This run uses the IHP SG13G2 PDK with a modified .lib file. The gates' delay, capacitance and power values were changed, so the results differ from those of the original IHP SG13G2. The other PDK files (.lef, .gds, wire RC) are unchanged.

--- config.mk ---
export PLATFORM = ihp-sg13g2
export DESIGN_NAME = mmio_timer
export DESIGN_NICKNAME = d
export VERILOG_FILES = /design/src/rtl/timer_pkg.sv /design/src/rtl/timer_prescaler.sv /design/src/rtl/mmio_timer.sv
export SDC_FILE = /design/constraint.sdc
export NUM_CORES = 1
export LEC_CHECK = 0
export ABC_CLOCK_PERIOD_IN_PS = 2290
export BUFFER_PORTS_ARGS = -buffer_cell sg13g2_buf_4
export CORE_ASPECT_RATIO = 0.6
export CORE_MARGIN = 20
export CORE_UTILIZATION = 42
export CTS_CLUSTER_SIZE = 7
export DETAILED_ROUTE_END_ITERATION = 7
export LIB_FILES = /design/modified/sg13g2_stdcell_typ_1p20V_25C.lib
export MAX_ROUTING_LAYER = Metal4
export PLACE_DENSITY = 0.67
export SYNTH_ARGS = -nofsm -noshare
export SYNTH_HDL_FRONTEND = slang
export SYNTH_SLANG_ARGS = --single-unit
--- constraint.sdc ---
create_clock -name clk -period 2.29 [get_ports clk]
set_input_delay 0.1145 -clock clk [delete_from_list [all_inputs] [get_ports clk]]
set_output_delay 0.1145 -clock clk [all_outputs]
set_load 0.1 [all_outputs]
--- src/rtl/timer_pkg.sv ---
// Shared register map, bit positions and control type for the mmio_timer peripheral.
package timer_pkg;
   localparam logic [4:0] OFF_CTRL    = 5'h00;
   localparam logic [4:0] OFF_COUNT   = 5'h04;
   localparam logic [4:0] OFF_COMPARE = 5'h08;
   localparam logic [4:0] OFF_STATUS  = 5'h0C;
   localparam logic [4:0] OFF_CAPTURE = 5'h10;

   localparam int CTRL_EN           = 0;
   localparam int CTRL_AUTORELOAD   = 1;
   localparam int CTRL_IRQEN        = 2;
   localparam int CTRL_PRESCALE_LSB = 8;

   localparam int ST_MATCH = 0;
   localparam int ST_OVF   = 1;
   localparam int ST_CAP   = 2;
   localparam int ST_ERR   = 3;

   localparam logic [2:0] MODE_WORD = 3'b010;

   typedef struct packed {
      logic irqen;
      logic autoreload;
      logic en;
   } ctrl_t;
endpackage

--- src/rtl/timer_prescaler.sv ---
// Divides the core clock: one-cycle tick every (prescale + 1) enabled cycles.
module timer_prescaler #(
   parameter int PRESCALE_W = 8
) (
   input  logic                  clk,
   input  logic                  rst,
   input  logic                  en,
   input  logic [PRESCALE_W-1:0] prescale,
   input  logic                  restart,
   output logic                  tick
);
   logic [PRESCALE_W-1:0] cnt;

   assign tick = en & (cnt == prescale);

   always_ff @(posedge clk or negedge rst) begin
      if (!rst)                        cnt <= '0;
      else if (restart || !en || tick) cnt <= '0;
      else                             cnt <= cnt + 1'b1;
   end
endmodule

--- src/rtl/mmio_timer.sv ---
// Memory-mapped prescaled timer with compare match, auto-reload and W1C status.
// Define TIMER_CAPTURE_EN to add the synchronized input-capture register at 0x10.
module mmio_timer
   import timer_pkg::*;
#(
   parameter int              WIDTH      = 32,
   parameter logic [WIDTH-1:0] BASE_ADDR = 32'h0000_1000,
   parameter int              PRESCALE_W = 8
) (
   input  logic             clk,
   input  logic             rst,
   input  logic [WIDTH-1:0] addr,
   input  logic [WIDTH-1:0] wd,
   input  logic             we,
   input  logic             re,
   input  logic [2:0]       mode_bu,
   output logic [WIDTH-1:0] rd_data,
   output logic             hit,
   output logic             irq,
   input  logic             capture_in
);
   logic [2:0]            idx;
   logic                  word_wr, bad_wr;
   logic                  wr_ctrl, wr_count, wr_compare, wr_status;
   ctrl_t                 ctrl;
   logic [PRESCALE_W-1:0] prescale;
   logic [WIDTH-1:0]      count, compare, capture, count_inc;
   logic [3:0]            status, st_set, st_clr;
   logic                  tick, restart, cnt_match, reload, set_match, set_ovf, cap_evt;

   assign hit        = (addr[WIDTH-1:5] == BASE_ADDR[WIDTH-1:5]);
   assign idx        = addr[4:2];
   assign word_wr    = hit & we & (mode_bu == MODE_WORD);
   assign bad_wr     = hit & we & (mode_bu != MODE_WORD);
   assign wr_ctrl    = word_wr & (idx == OFF_CTRL[4:2]);
   assign wr_count   = word_wr & (idx == OFF_COUNT[4:2]);
   assign wr_compare = word_wr & (idx == OFF_COMPARE[4:2]);
   assign wr_status  = word_wr & (idx == OFF_STATUS[4:2]);

   assign restart = wr_ctrl & (wd[CTRL_PRESCALE_LSB +: PRESCALE_W] != prescale);

   timer_prescaler #(.PRESCALE_W(PRESCALE_W)) u_prescaler (
      .clk      (clk),
      .rst      (rst),
      .en       (ctrl.en),
      .prescale (prescale),
      .restart  (restart),
      .tick     (tick)
   );

   // A software COUNT write pre-empts the tick, including its match evaluation.
   assign cnt_match = (count == compare);
   assign reload    = cnt_match & ctrl.autoreload;
   assign count_inc = count + 1'b1;
   assign set_match = tick & ~wr_count & cnt_match;
   assign set_ovf   = tick & ~wr_count & (&count) & ~reload;

   always_comb begin
      st_set           = '0;
      st_set[ST_MATCH] = set_match;
      st_set[ST_OVF]   = set_ovf;
      st_set[ST_CAP]   = cap_evt;
      st_set[ST_ERR]   = bad_wr;
   end
   assign st_clr = wr_status ? wd[3:0] : 4'b0;

`ifdef TIMER_CAPTURE_EN
   logic [2:0] cap_sync;
   logic       unused_bits;
   assign unused_bits = ^addr[1:0];
   assign cap_evt     = cap_sync[1] & ~cap_sync[2];

   always_ff @(posedge clk or negedge rst) begin
      if (!rst) begin
         cap_sync <= '0;
         capture  <= '0;
      end else begin
         cap_sync <= {cap_sync[1:0], capture_in};
         if (cap_evt) capture <= count;
      end
   end
`else
   logic unused_bits;
   assign unused_bits = ^{addr[1:0], capture_in};
   assign cap_evt     = 1'b0;
   assign capture     = '0;
`endif

   always_ff @(posedge clk or negedge rst) begin
      if (!rst) begin
         ctrl     <= '0;
         prescale <= '0;
         count    <= '0;
         compare  <= '1;
         status   <= '0;
         irq      <= 1'b0;
      end else begin
         if (wr_ctrl) begin
            ctrl.en         <= wd[CTRL_EN];
            ctrl.autoreload <= wd[CTRL_AUTORELOAD];
            ctrl.irqen      <= wd[CTRL_IRQEN];
            prescale        <= wd[CTRL_PRESCALE_LSB +: PRESCALE_W];
         end
         if (wr_compare) compare <= wd;
         if (wr_count)   count <= wd;
         else if (tick)  count <= reload ? '0 : count_inc;
         // Hardware set beats a simultaneous write-1-to-clear.
         status <= (status & ~st_clr) | st_set;
         irq    <= ctrl.irqen & status[ST_MATCH];
      end
   end

   always_comb begin
      rd_data = '0;
      if (hit & re) begin
         case (idx)
            OFF_CTRL[4:2]: begin
               rd_data[CTRL_EN]                           = ctrl.en;
               rd_data[CTRL_AUTORELOAD]                   = ctrl.autoreload;
               rd_data[CTRL_IRQEN]                        = ctrl.irqen;
               rd_data[CTRL_PRESCALE_LSB +: PRESCALE_W]   = prescale;
            end
            OFF_COUNT[4:2]:   rd_data = count;
            OFF_COMPARE[4:2]: rd_data = compare;
            OFF_STATUS[4:2]:  rd_data[3:0] = status;
            OFF_CAPTURE[4:2]: rd_data = capture;
            default:          rd_data = '0;
         endcase
      end
   end
endmodule

--- ihp-sg13g2_excerpts/config.mk ---
# Some lines of ihp-sg13g2/config.mk
# A value set with ?= is a default, which the design's own settings replace.
export DONT_USE_CELLS += \
sg13g2_lgcp_1 \
sg13g2_sighold \
sg13g2_slgcp_1 \
sg13g2_dfrbp_2
export IO_PLACER_V ?= Metal2
export IO_PLACER_H ?= Metal3
export CORE_MARGIN ?= 17.5
export PLACE_DENSITY ?= 0.65
export MIN_ROUTING_LAYER    ?= Metal2
export MAX_ROUTING_LAYER    ?= Metal5
--- ihp-sg13g2_excerpts/tech.lef ---
# Some lines of ihp-sg13g2/lef/sg13g2_tech.lef
LAYER Metal1
  TYPE ROUTING ;
  DIRECTION HORIZONTAL ;
  PITCH 0.42 ;
  WIDTH 0.16 ;
END Metal1
LAYER Metal2
  TYPE ROUTING ;
  DIRECTION VERTICAL ;
  PITCH 0.48 ;
  WIDTH 0.20 ;
END Metal2
LAYER Metal3
  TYPE ROUTING ;
  DIRECTION HORIZONTAL ;
  PITCH 0.42 ;
  WIDTH 0.20 ;
END Metal3
LAYER Metal4
  TYPE ROUTING ;
  DIRECTION VERTICAL ;
  PITCH 0.48 ;
  WIDTH 0.20 ;
END Metal4
LAYER Metal5
  TYPE ROUTING ;
  DIRECTION HORIZONTAL ;
  PITCH 0.42 ;
  WIDTH 0.20 ;
END Metal5
# Some lines of ihp-sg13g2/lef/sg13g2_stdcell.lef
SITE CoreSite
  CLASS CORE ;
  SIZE 0.48 BY 3.78 ;
END CoreSite
--- ihp-sg13g2_excerpts/setRC.tcl ---
# Some lines of ihp-sg13g2/setRC.tcl
# Resistance in kohm and capacitance in pF, per um of wire. Final timing uses extracted values instead.
set_layer_rc -layer Metal2 -resistance 2.53519E-03 -capacitance 1.69121E-04
set_layer_rc -layer Metal3 -resistance 1.54329E-03 -capacitance 1.82832E-04
set_layer_rc -layer Metal4 -resistance 6.31424E-04 -capacitance 1.66454E-04
set_layer_rc -layer Metal5 -resistance 6.84051E-04 -capacitance 8.57431E-05
set_wire_rc -signal -resistance 2.07259E-03 -capacitance 1.73072E-04
set_wire_rc -clock -resistance 2.48603E-03 -capacitance 1.44812E-04
--- ihp-sg13g2_excerpts/modified/cells.lib ---
/* modified .lib (not the original values) */
/* Excerpt of the modified library that the flow read. Cells: for some kinds of gate, the type with
   the most instances after synthesis. Some cells of the worst setup path after synthesis are
   included. Some of that path's arcs have their delay table, with only the index points near the
   path's slews and loads. The other tables are samples, cut to their first index points. Other
   cells, attributes and tables are omitted. */
/* /design/modified/sg13g2_stdcell_typ_1p20V_25C.lib (modified) */
library (sg13g2_stdcell_typ_1p20V_25C) {
  delay_model : table_lookup;
  capacitive_load_unit (1,pf);
  leakage_power_unit : "1pW";
  time_unit : "1ns";
  voltage_unit : "1V";
  nom_voltage : 1.2;
  power_lut_template (POWER_7x7ds1) {
    variable_1 : input_transition_time;
    variable_2 : total_output_net_capacitance;
  }
  lu_table_template (TIMING_DELAY_7x7ds1) {
    variable_1 : input_net_transition;
    variable_2 : total_output_net_capacitance;
  }
  power_lut_template (passive_POWER_7x1ds1) {
    variable_1 : input_transition_time;
  }
  cell (sg13g2_a21oi_1) {
    area : 9.072;
    cell_leakage_power : 78.9891;
    pin (Y) {
      direction : "output";
      function : "!((A1*A2)+B1)";
      timing () {
        related_pin : "A1";
        timing_sense : negative_unate;
        timing_type : combinational;
        cell_rise (TIMING_DELAY_7x7ds1) {
          index_1 ("0.0186, 0.0966, 0.174");
          index_2 ("0.001, 0.0234, 0.039");
          values ( \
            "0.0811546, 0.309156, 0.464913", \
            "0.125681, 0.36531, 0.521801", \
            "0.150054, 0.412522, 0.571004" \
          );
        }
      }
      internal_power () {
        related_pin : "B1";
        rise_power (POWER_7x7ds1) {
          index_1 ("0.0186, 0.0966");
          index_2 ("0.001, 0.0234");
          values ( \
            "0.00246935, 0.00296204", \
            "0.0024039, 0.00268801" \
          );
        }
      }
    }
    pin (A1) {
      direction : "input";
      capacitance : 0.00325503;
    }
    pin (A2) {
      direction : "input";
      capacitance : 0.00329345;
    }
    pin (B1) {
      direction : "input";
      capacitance : 0.00310855;
    }
  }
  cell (sg13g2_and2_1) {
    area : 9.072;
    cell_leakage_power : 108.712;
    pin (X) {
      direction : "output";
      function : "(A*B)";
      timing () {
        related_pin : "A";
        timing_sense : positive_unate;
        timing_type : combinational;
        cell_rise (TIMING_DELAY_7x7ds1) {
          index_1 ("0.0186, 0.0966, 0.174");
          index_2 ("0.001, 0.0234, 0.039");
          values ( \
            "0.114695, 0.233692, 0.309298", \
            "0.170383, 0.291064, 0.366539", \
            "0.206927, 0.329037, 0.404903" \
          );
        }
      }
    }
    pin (A) {
      direction : "input";
      capacitance : 0.00241543;
    }
    pin (B) {
      direction : "input";
      capacitance : 0.00240931;
    }
  }
  cell (sg13g2_buf_1) {
    area : 7.2576;
    pin (X) {
      direction : "output";
      function : "A";
      timing () {
        related_pin : "A";
        timing_sense : positive_unate;
        timing_type : combinational;
        cell_fall (TIMING_DELAY_7x7ds1) {
          index_1 ("0.0186, 0.0966");
          index_2 ("0.001, 0.0234, 0.039");
          values ( \
            "0.0874792, 0.179099, 0.237005", \
            "0.141899, 0.235946, 0.293961" \
          );
        }
      }
    }
    pin (A) {
      direction : "input";
      capacitance : 0.00190125;
    }
  }
  cell (sg13g2_buf_2) {
    area : 9.072;
    cell_leakage_power : 101.665;
    pin (X) {
      direction : "output";
      function : "A";
    }
    pin (A) {
      direction : "input";
      capacitance : 0.00220018;
    }
  }
  cell (sg13g2_dfrbpq_1) {
    area : 48.9888;
    cell_leakage_power : 250.153;
    pin (Q) {
      direction : "output";
      function : "IQ";
      timing () {
        related_pin : "CLK";
        timing_sense : non_unate;
        timing_type : rising_edge;
        cell_rise (TIMING_DELAY_7x7ds1) {
          index_1 ("0.0186, 0.0966, 0.174");
          index_2 ("0.001, 0.0234, 0.039");
          values ( \
            "0.26573, 0.376645, 0.450282", \
            "0.329601, 0.441493, 0.515328", \
            "0.373238, 0.484925, 0.558741" \
          );
        }
      }
    }
    pin (CLK) {
      direction : "input";
      capacitance : 0.00210496;
      internal_power () {
        rise_power (passive_POWER_7x1ds1) {
          index_1 ("0.0186, 0.0966");
          values ( \
            "0.010384, 0.0100209" \
          );
        }
      }
    }
    pin (D) {
      direction : "input";
      capacitance : 0.00107891;
    }
    pin (RESET_B) {
      direction : "input";
      capacitance : 0.00386586;
    }
    ff (IQ,IQN) {
      clear : "RESET_B'";
      clocked_on : "CLK";
      next_state : "D";
    }
  }
  cell (sg13g2_inv_1) {
    area : 5.4432;
    cell_leakage_power : 47.8824;
    pin (Y) {
      direction : "output";
      function : "!(A)";
      timing () {
        related_pin : "A";
        timing_sense : negative_unate;
        timing_type : combinational;
        cell_rise (TIMING_DELAY_7x7ds1) {
          index_1 ("0.0186, 0.0966, 0.174");
          index_2 ("0.001, 0.0234, 0.039");
          values ( \
            "0.0320809, 0.132439, 0.199894", \
            "0.0621401, 0.198711, 0.268854", \
            "0.0771565, 0.251207, 0.32953" \
          );
        }
      }
    }
    pin (A) {
      direction : "input";
      capacitance : 0.00272408;
    }
  }
  cell (sg13g2_mux2_1) {
    area : 18.144;
    cell_leakage_power : 115.779;
    pin (X) {
      direction : "output";
      function : "(!S*A0)+(S*A1)";
      timing () {
        related_pin : "A0";
        timing_sense : positive_unate;
        timing_type : combinational;
        cell_rise (TIMING_DELAY_7x7ds1) {
          index_1 ("0.0186, 0.0966, 0.174");
          index_2 ("0.001, 0.0234, 0.039");
          values ( \
            "0.110423, 0.209128, 0.27117", \
            "0.16006, 0.25923, 0.321407", \
            "0.193837, 0.294255, 0.356633" \
          );
        }
      }
    }
    pin (A0) {
      direction : "input";
      capacitance : 0.00264152;
    }
    pin (A1) {
      direction : "input";
      capacitance : 0.00274038;
    }
    pin (S) {
      direction : "input";
      capacitance : 0.00479779;
    }
  }
  cell (sg13g2_nand2_1) {
    area : 7.2576;
    cell_leakage_power : 82.0581;
    pin (Y) {
      direction : "output";
      function : "!(A*B)";
      timing () {
        related_pin : "B";
        timing_sense : negative_unate;
        timing_type : combinational;
        cell_fall (TIMING_DELAY_7x7ds1) {
          index_1 ("0.6408, 1.263, 2.5074");
          index_2 ("0.001, 0.0234");
          values ( \
            "0.124896, 0.350206", \
            "0.161983, 0.476307", \
            "0.216339, 0.649266" \
          );
        }
      }
    }
    pin (A) {
      direction : "input";
      capacitance : 0.00213559;
    }
    pin (B) {
      direction : "input";
      capacitance : 0.00220381;
    }
  }
  cell (sg13g2_nand4_1) {
    area : 10.8864;
    pin (Y) {
      direction : "output";
      function : "!(A*B*C*D)";
      timing () {
        related_pin : "D";
        timing_sense : negative_unate;
        timing_type : combinational;
        cell_fall (TIMING_DELAY_7x7ds1) {
          index_1 ("0.0966, 0.174");
          index_2 ("0.001, 0.0234, 0.039");
          values ( \
            "0.11641, 0.310284, 0.441798", \
            "0.135355, 0.335377, 0.467466" \
          );
        }
      }
    }
    pin (A) {
      direction : "input";
      capacitance : 0.00212456;
    }
    pin (B) {
      direction : "input";
      capacitance : 0.00222765;
    }
    pin (C) {
      direction : "input";
      capacitance : 0.00224151;
    }
    pin (D) {
      direction : "input";
      capacitance : 0.00221951;
    }
  }
  cell (sg13g2_nor2_1) {
    area : 7.2576;
    cell_leakage_power : 82.0943;
    pin (Y) {
      direction : "output";
      function : "!(A+B)";
    }
    pin (A) {
      direction : "input";
      capacitance : 0.00297987;
    }
    pin (B) {
      direction : "input";
      capacitance : 0.00286068;
    }
  }
  cell (sg13g2_nor2b_1) {
    area : 9.072;
    pin (Y) {
      direction : "output";
      function : "!(A+!B_N)";
      timing () {
        related_pin : "A";
        timing_sense : negative_unate;
        timing_type : combinational;
        cell_rise (TIMING_DELAY_7x7ds1) {
          index_1 ("0.0966, 0.174, 0.3294");
          index_2 ("0.0648, 0.108");
          values ( \
            "0.46026, 0.719094", \
            "0.496084, 0.754806", \
            "0.571575, 0.830949" \
          );
        }
      }
    }
    pin (A) {
      direction : "input";
      capacitance : 0.00286501;
    }
    pin (B_N) {
      direction : "input";
      capacitance : 0.00222061;
    }
  }
  cell (sg13g2_nor3_1) {
    area : 9.072;
    pin (Y) {
      direction : "output";
      function : "!(A+B+C)";
      timing () {
        related_pin : "B";
        timing_sense : negative_unate;
        timing_type : combinational;
        cell_rise (TIMING_DELAY_7x7ds1) {
          index_1 ("0.0966, 0.174");
          index_2 ("0.0648, 0.108, 0.18");
          values ( \
            "0.688438, 1.08153, 1.73541", \
            "0.716224, 1.10938, 1.76404" \
          );
        }
      }
    }
    pin (A) {
      direction : "input";
      capacitance : 0.00295076;
    }
    pin (B) {
      direction : "input";
      capacitance : 0.00296181;
    }
    pin (C) {
      direction : "input";
      capacitance : 0.00284078;
    }
  }
  cell (sg13g2_nor4_1) {
    area : 10.8864;
    pin (Y) {
      direction : "output";
      function : "!(A+B+C+D)";
      timing () {
        related_pin : "A";
        timing_sense : negative_unate;
        timing_type : combinational;
        cell_rise (TIMING_DELAY_7x7ds1) {
          index_1 ("0.0186, 0.0966");
          index_2 ("0.001, 0.0234");
          values ( \
            "0.120505, 0.397906", \
            "0.146807, 0.42502" \
          );
        }
      }
    }
    pin (A) {
      direction : "input";
      capacitance : 0.00292701;
    }
    pin (B) {
      direction : "input";
      capacitance : 0.00294294;
    }
    pin (C) {
      direction : "input";
      capacitance : 0.00291288;
    }
    pin (D) {
      direction : "input";
      capacitance : 0.00277594;
    }
  }
  cell (sg13g2_o21ai_1) {
    area : 9.072;
    cell_leakage_power : 94.98;
    pin (Y) {
      direction : "output";
      function : "!((A1+A2)*B1)";
      timing () {
        related_pin : "A1";
        timing_sense : negative_unate;
        timing_type : combinational;
        cell_rise (TIMING_DELAY_7x7ds1) {
          index_1 ("0.0186, 0.0966, 0.174");
          index_2 ("0.001, 0.0234, 0.039");
          values ( \
            "0.107615, 0.360039, 0.532884", \
            "0.153511, 0.412212, 0.585512", \
            "0.183353, 0.456862, 0.630796" \
          );
        }
      }
    }
    pin (A1) {
      direction : "input";
      capacitance : 0.00350641;
    }
    pin (A2) {
      direction : "input";
      capacitance : 0.00347422;
    }
    pin (B1) {
      direction : "input";
      capacitance : 0.00333802;
    }
  }
  cell (sg13g2_or2_1) {
    area : 9.072;
    cell_leakage_power : 54.0006;
    pin (X) {
      direction : "output";
      function : "(A+B)";
      timing () {
        related_pin : "B";
        timing_sense : positive_unate;
        timing_type : combinational;
        cell_fall (TIMING_DELAY_7x7ds1) {
          index_1 ("0.0966, 0.174, 0.3294, 0.6408");
          index_2 ("0.001, 0.0234");
          values ( \
            "0.146291, 0.22769", \
            "0.1744, 0.257677", \
            "0.215403, 0.302424", \
            "0.271859, 0.36724" \
          );
        }
      }
    }
    pin (A) {
      direction : "input";
      capacitance : 0.00227125;
    }
    pin (B) {
      direction : "input";
      capacitance : 0.00211335;
    }
  }
  cell (sg13g2_xor2_1) {
    area : 14.5152;
    cell_leakage_power : 153.398;
    pin (X) {
      direction : "output";
      function : "(A^B)";
      timing () {
        related_pin : "A";
        timing_sense : non_unate;
        timing_type : combinational;
        cell_rise (TIMING_DELAY_7x7ds1) {
          index_1 ("0.0186, 0.0966");
          index_2 ("0.001, 0.0234, 0.039");
          values ( \
            "0.0822167, 0.266934, 0.393446", \
            "0.122275, 0.313274, 0.440198" \
          );
        }
      }
      internal_power () {
        related_pin : "B";
        rise_power (POWER_7x7ds1) {
          index_1 ("0.0186, 0.0966, 0.174");
          index_2 ("0.001, 0.0234, 0.039");
          values ( \
            "0.00630832, 0.00593661, 0.00574444", \
            "0.00568967, 0.00564039, 0.00551623", \
            "0.00555149, 0.0055703, 0.00547918" \
          );
        }
      }
    }
    pin (A) {
      direction : "input";
      capacitance : 0.00488348;
    }
    pin (B) {
      direction : "input";
      capacitance : 0.00436527;
    }
  }
}
(results with the modified .lib)
# Use of the excerpt's cells after synthesis
synth_cells_by_type:
  columns: ["cell_type", "count", "area_um2"]
  rows:
  - ["dfrbpq_1", 88, 4311.0]
  - ["nor2_1", 79, 573.4]
  - ["inv_1", 69, 375.6]
  - ["a21oi_1", 64, 580.6]
  - ["o21ai_1", 51, 462.7]
  - ["nand2_1", 45, 326.6]
  - ["xor2_1", 44, 638.7]
  - ["buf_2", 30, 272.2]
  - ["nor4_1", 25, 272.2]
  - ["nand4_1", 15, 163.3]
  - ["buf_1", 14, 101.6]
  - ["mux2_1", 13, 235.9]
  - ["nor2b_1", 13, 117.9]
  - ["nor3_1", 12, 108.9]
  - ["and2_1", 11, 99.8]
  - ["or2_1", 6, 54.4]
  - ["types not in the excerpt (18)", 167, 2240.3]
  - ["all cells", 746, 10934.9]

# Slew, load and delay along the worst setup path after synthesis
# No wires, ideal clock.
synth_path_start:
  path_type: "input port to output port"
  input_arrival_ns: 0.1145
synth_arcs:
  columns: ["cell_type", "arc", "edges", "input_slew_ns", "fanout", "output_load_pF", "arc_delay_ns"]
  rows:
  - ["nor4_1", "A -> Y", "fall -> rise", 0.0000, 1, 0.0023, 0.1304]
  - ["nand4_1", "D -> Y", "rise -> fall", 0.1058, 2, 0.0086, 0.1846]
  - ["nor3_1", "B -> Y", "fall -> rise", 0.1422, 3, 0.1046, 1.0668]
  - ["nand2_1", "B -> Y", "rise -> fall", 1.3539, 4, 0.0088, 0.2788]
  - ["or2_1", "B -> X", "fall -> fall", 0.2258, 2, 0.0049, 0.2027]
  - ["buf_1", "A -> X", "fall -> fall", 0.0490, 10, 0.0296, 0.2245]
  - ["nor2b_1", "A -> Y", "fall -> rise", 0.1637, 1, 0.1000, 0.7021]
synth_path_end:
  t_arrival_ns: 2.9046
  required_time_ns: 2.1755
  setup_slack_ns: -0.7290

(results with the modified .lib)
==> flow_metrics.py <==
metrics = {
    "place": {
        "dp_cells": 935,
        "gp_congestion": 0.633,
        "dpl.hpwl_um": 22800,
        "portBuffers": 102,
        "placed_area_um2": 12700,
    },
    "route": {
        "ant_nets": 0,
        "routed_wl_um": 28400,
        "wl_per_cell_um": 28.2,
        "drtIter0Drc": 274,
        "viasPerCell": 6.12,
        "first_pass_iters": 4,
        "drc_errors": 0,
        "num_vias": 6146,
    },
    "power": {
        "clockPowerShare_pct": 51.6,
        "seqPwrFrac_pct": 42.7,
        "p_comb_share_pct": 5.8,
        "p_switching_w": 0.000520,
        "p_sw_share_pct": 11.9,
        "power.internal_w": 0.00386,
        "powerDensity_nw_per_um2": 302,
        "vdd_drop_max_v": 0.0118,
        "p_leak_nw": 664,
    },
    "floorplanning": {
        "die_y_um": 165,
        "rows": 32,
        "pin_count": 106,
        "die_width_um": 248,
        "nWellTaps": 0,
        "dieArea_um2": 41000,
        "start_util_pct": 43.5,
        "core_area_um2": 25100,
    },
    "grt": {
        "grt_overflow_total": 0,
        "grt_max_degree": 17,
        "grt_pass1_wl_um": 43400,
        "antenna_found_initial": 0,
        "grt_usage_pct": 12.9,
        "grt_pass1_vias": 6453,
    },
    "cts": {
        "cts-root-buf": "buf_8",
        "htree_num_levels": 4,
        "path_clk_slew_ns": 0.05,
        "cts_tree": "built",
        "max-clock-path-buffers": 2,
        "cts_buffers": 17,
        "cts_sinks": 88,
        "clkLatencyLatePin_ns": 0.49,
    },
    "finish": {
        "fin_area_um2": 14500,
        "area_growth_pct": 32.7,
        "layout-drive-gt1-share_pct": 23.9,
        "nets": 1070,
        "fillers": 1375,
        "diodes": 0,
        "layoutNonFillerInstCount": 1004,
    },
    "run": {
        "maxCapViolations": 0,
    },
    "worst_setup_path": {
        "cp-start-kind": "flop",
        "worstPathRequired_ns": 2.52,
        "cp.arrival_ns": 2.49,
        "crit_type": "flop to flop",
        "cp_max_fo": 4,
        "end_kind": "flop",
    },
    "timing": {
        "setup_viol": 0,
        "hold-worst-slack_ns": 0.0390,
        "drv_fanout": 1,
        "tightest_slew_ns": 0.411,
        "max_freq_mhz": 442,
        "slew_headroom_pct": 83.6,
        "slew_violations": 0,
        "period_minus_slack_ns": 2.26,
        "hold_viol_final": 0,
        "clock_skew_ns": 0.00613,
        "post-route-period-util_pct": 98.9,
        "rsz0062_at_grt": "yes",
    },
    "hold_path": {
        "min_path_type": "input port to flop",
    },
    "synthesis": {
        "synth_seq_cells": 88,
        "synth-compound-area-share_pct": 16.1,
        "yosysWarnings": 1,
        "synth_area_leaders": "dfrbpq_1, a22oi_1, xor2_1, a21oi_1, nor2_1",
        "synthDistinctLibCells": 34,
        "synth-xor-area-share_pct": 7.30,
        "synth_top_area_cell": "dfrbpq_1",
        "synth.area.mux_share_pct": 2.85,
        "synthCells": 746,
        "synth_nets": 818,
        "synth_comb_area_leader": "simple AND/OR/NAND/NOR gates",
        "syn_area_um2": 10900,
        "synth_top_area_share_pct": 39.4,
        "syn_area_per_cell_um2": 14.7,
        "synth_seq_area_share_pct": 39.4,
        "synth-simple-area-share_pct": 21.5,
    },
    "status": {
        "violations": "fanout limit",
        "status": "finished with violations",
    },
}
==> critical path, cell delays in order (launching register included) <==
cell      delay [ns]
dfrbpq_2        0.35
xor2_1          0.32
nand4_1         0.22
nor4_2          0.20
nand3_1         0.25
buf_8           0.25
buf_2           0.15
o21ai_1         0.12
a22oi_1         0.16
==> area by class of cell <==
cell class / instances / area [um2] / share of cell area [%]
inverter: 69 / 376 / 2.59
clock buffer: 25 / 822 / 5.66
timing repair buffer: 313 / 3580 / 24.7
multi-input combinational: 509 / 5370 / 37.0
sequential: 88 / 4360 / 30.1
==> sequential cells by signal, summed over array words and instances (netlist names) <==
register and flops:
compare 32, count 32, ctrl 3, irq 1, prescale 8, status 4, u_prescaler.cnt 8
==> repair_timing <==
action                                  in CTS  in global routing
hold buffers                                32                  0
pin swaps                                    9                 29
setup buffers                                2                 11
endpoints found under the hold margin       65                  0
endpoints found under the setup margin      26                 49
gates resized for setup                     16                 57
==> cell families after synthesis <==
group | count (synthesis)
buffers and inverters | 149
AOI/OAI and AO/OA | 180
xor gates and xnor gates | 55
and+or+nand+nor | 259
DFF | 88
muxes | 15
==> cells in the final DEF, fill, tap and decap left out, types with 6 or more instances in the layout <==
cell and count:
buf_1 134, buf_4 105, inv_1 69, nor2_1 65, a21oi_1 63, a22oi_1 60, dfrbpq_1 60, o21ai_1 51
nand2_1 44, xor2_1 44, buf_2 39, dlygate4sd3_1 32, dfrbpq_2 28, nand3_1 23, nor4_1 20, buf_16 17
nor2_2 16, nand4_1 15, nor2b_1 13, mux2_1 13, nor4_2 11, xnor2_1 11, buf_8 11, nor3_1 10
and2_1 9, or2_1 6
==> per-stage QoR <==
step | total power [W] | setup slack, ns | util, % | TNS [ns]
6_report | 0.00438 | 0.0259 | 57.7 | 0
5_1_grt | 0.00448 | -0.111 | 57.7 | -1.16
4_1_cts | 0.00440 | 0.00574 | 56.3 | 0
3_5_place_dp | 0.00209 | -0.114 | 50.6 | -1.33
3_3_place_gp | 0.00209 | -0.0584 | 50.6 | -0.464
2_1_floorplan | 0.00195 | -0.195 | - | -3.01
==> power groups by stage <==
stage	clock (W)	combinational (W)	sequential (W)
finish	0.00226	0.000253	0.00187
global route	0.00235	0.000267	0.00186
CTS	0.00228	0.000252	0.00186
detailed placement	0	0.000199	0.00189
global placement	0	0.000196	0.00189
floorplan	0	0.0000529	0.00190
==> Yosys cell counts, drive strengths merged <==
cell / n
and4: 5
nand2: 46
or3: 2
inv: 69
nand3: 23
nor2: 81
mux2: 13
nand2b: 5
or2: 6
a221oi: 1
nor3: 14
a22oi: 60
and3: 5
a21o: 4
dfrbpq: 88
xor2: 44
or4: 1
buf: 80
nand4: 15
and2: 11
nor2b: 13
nor4: 31
mux4: 2
o21ai: 51
nand3b: 1
xnor2: 11
a21oi: 64
==> layer usage <==
layer,up-vias,wire length (um),GRT usage (%)
Metal5,-,0,-
Metal1,3123,-,-
Metal4,0,947,0.199
Metal2,2853,13700,20.8
Metal3,170,13700,16.5
==> worst paths after layout <==
check	from	end	slack, ns	depth (start not counted)
worst max-delay path	compare[23]	count[24]	0.03	8
min in group asynchronous	rst	count[17]	0.25	2
worst min register to register	status[2]	status[2]	0.52	1
worst max register to register	compare[23]	count[24]	0.03	8
max in group asynchronous	rst	prescale[2]	1.38	3
worst min-delay path	wd[0]	compare[0]	0.04	4
No activity file was read; power rests on OpenSTA's default activity.
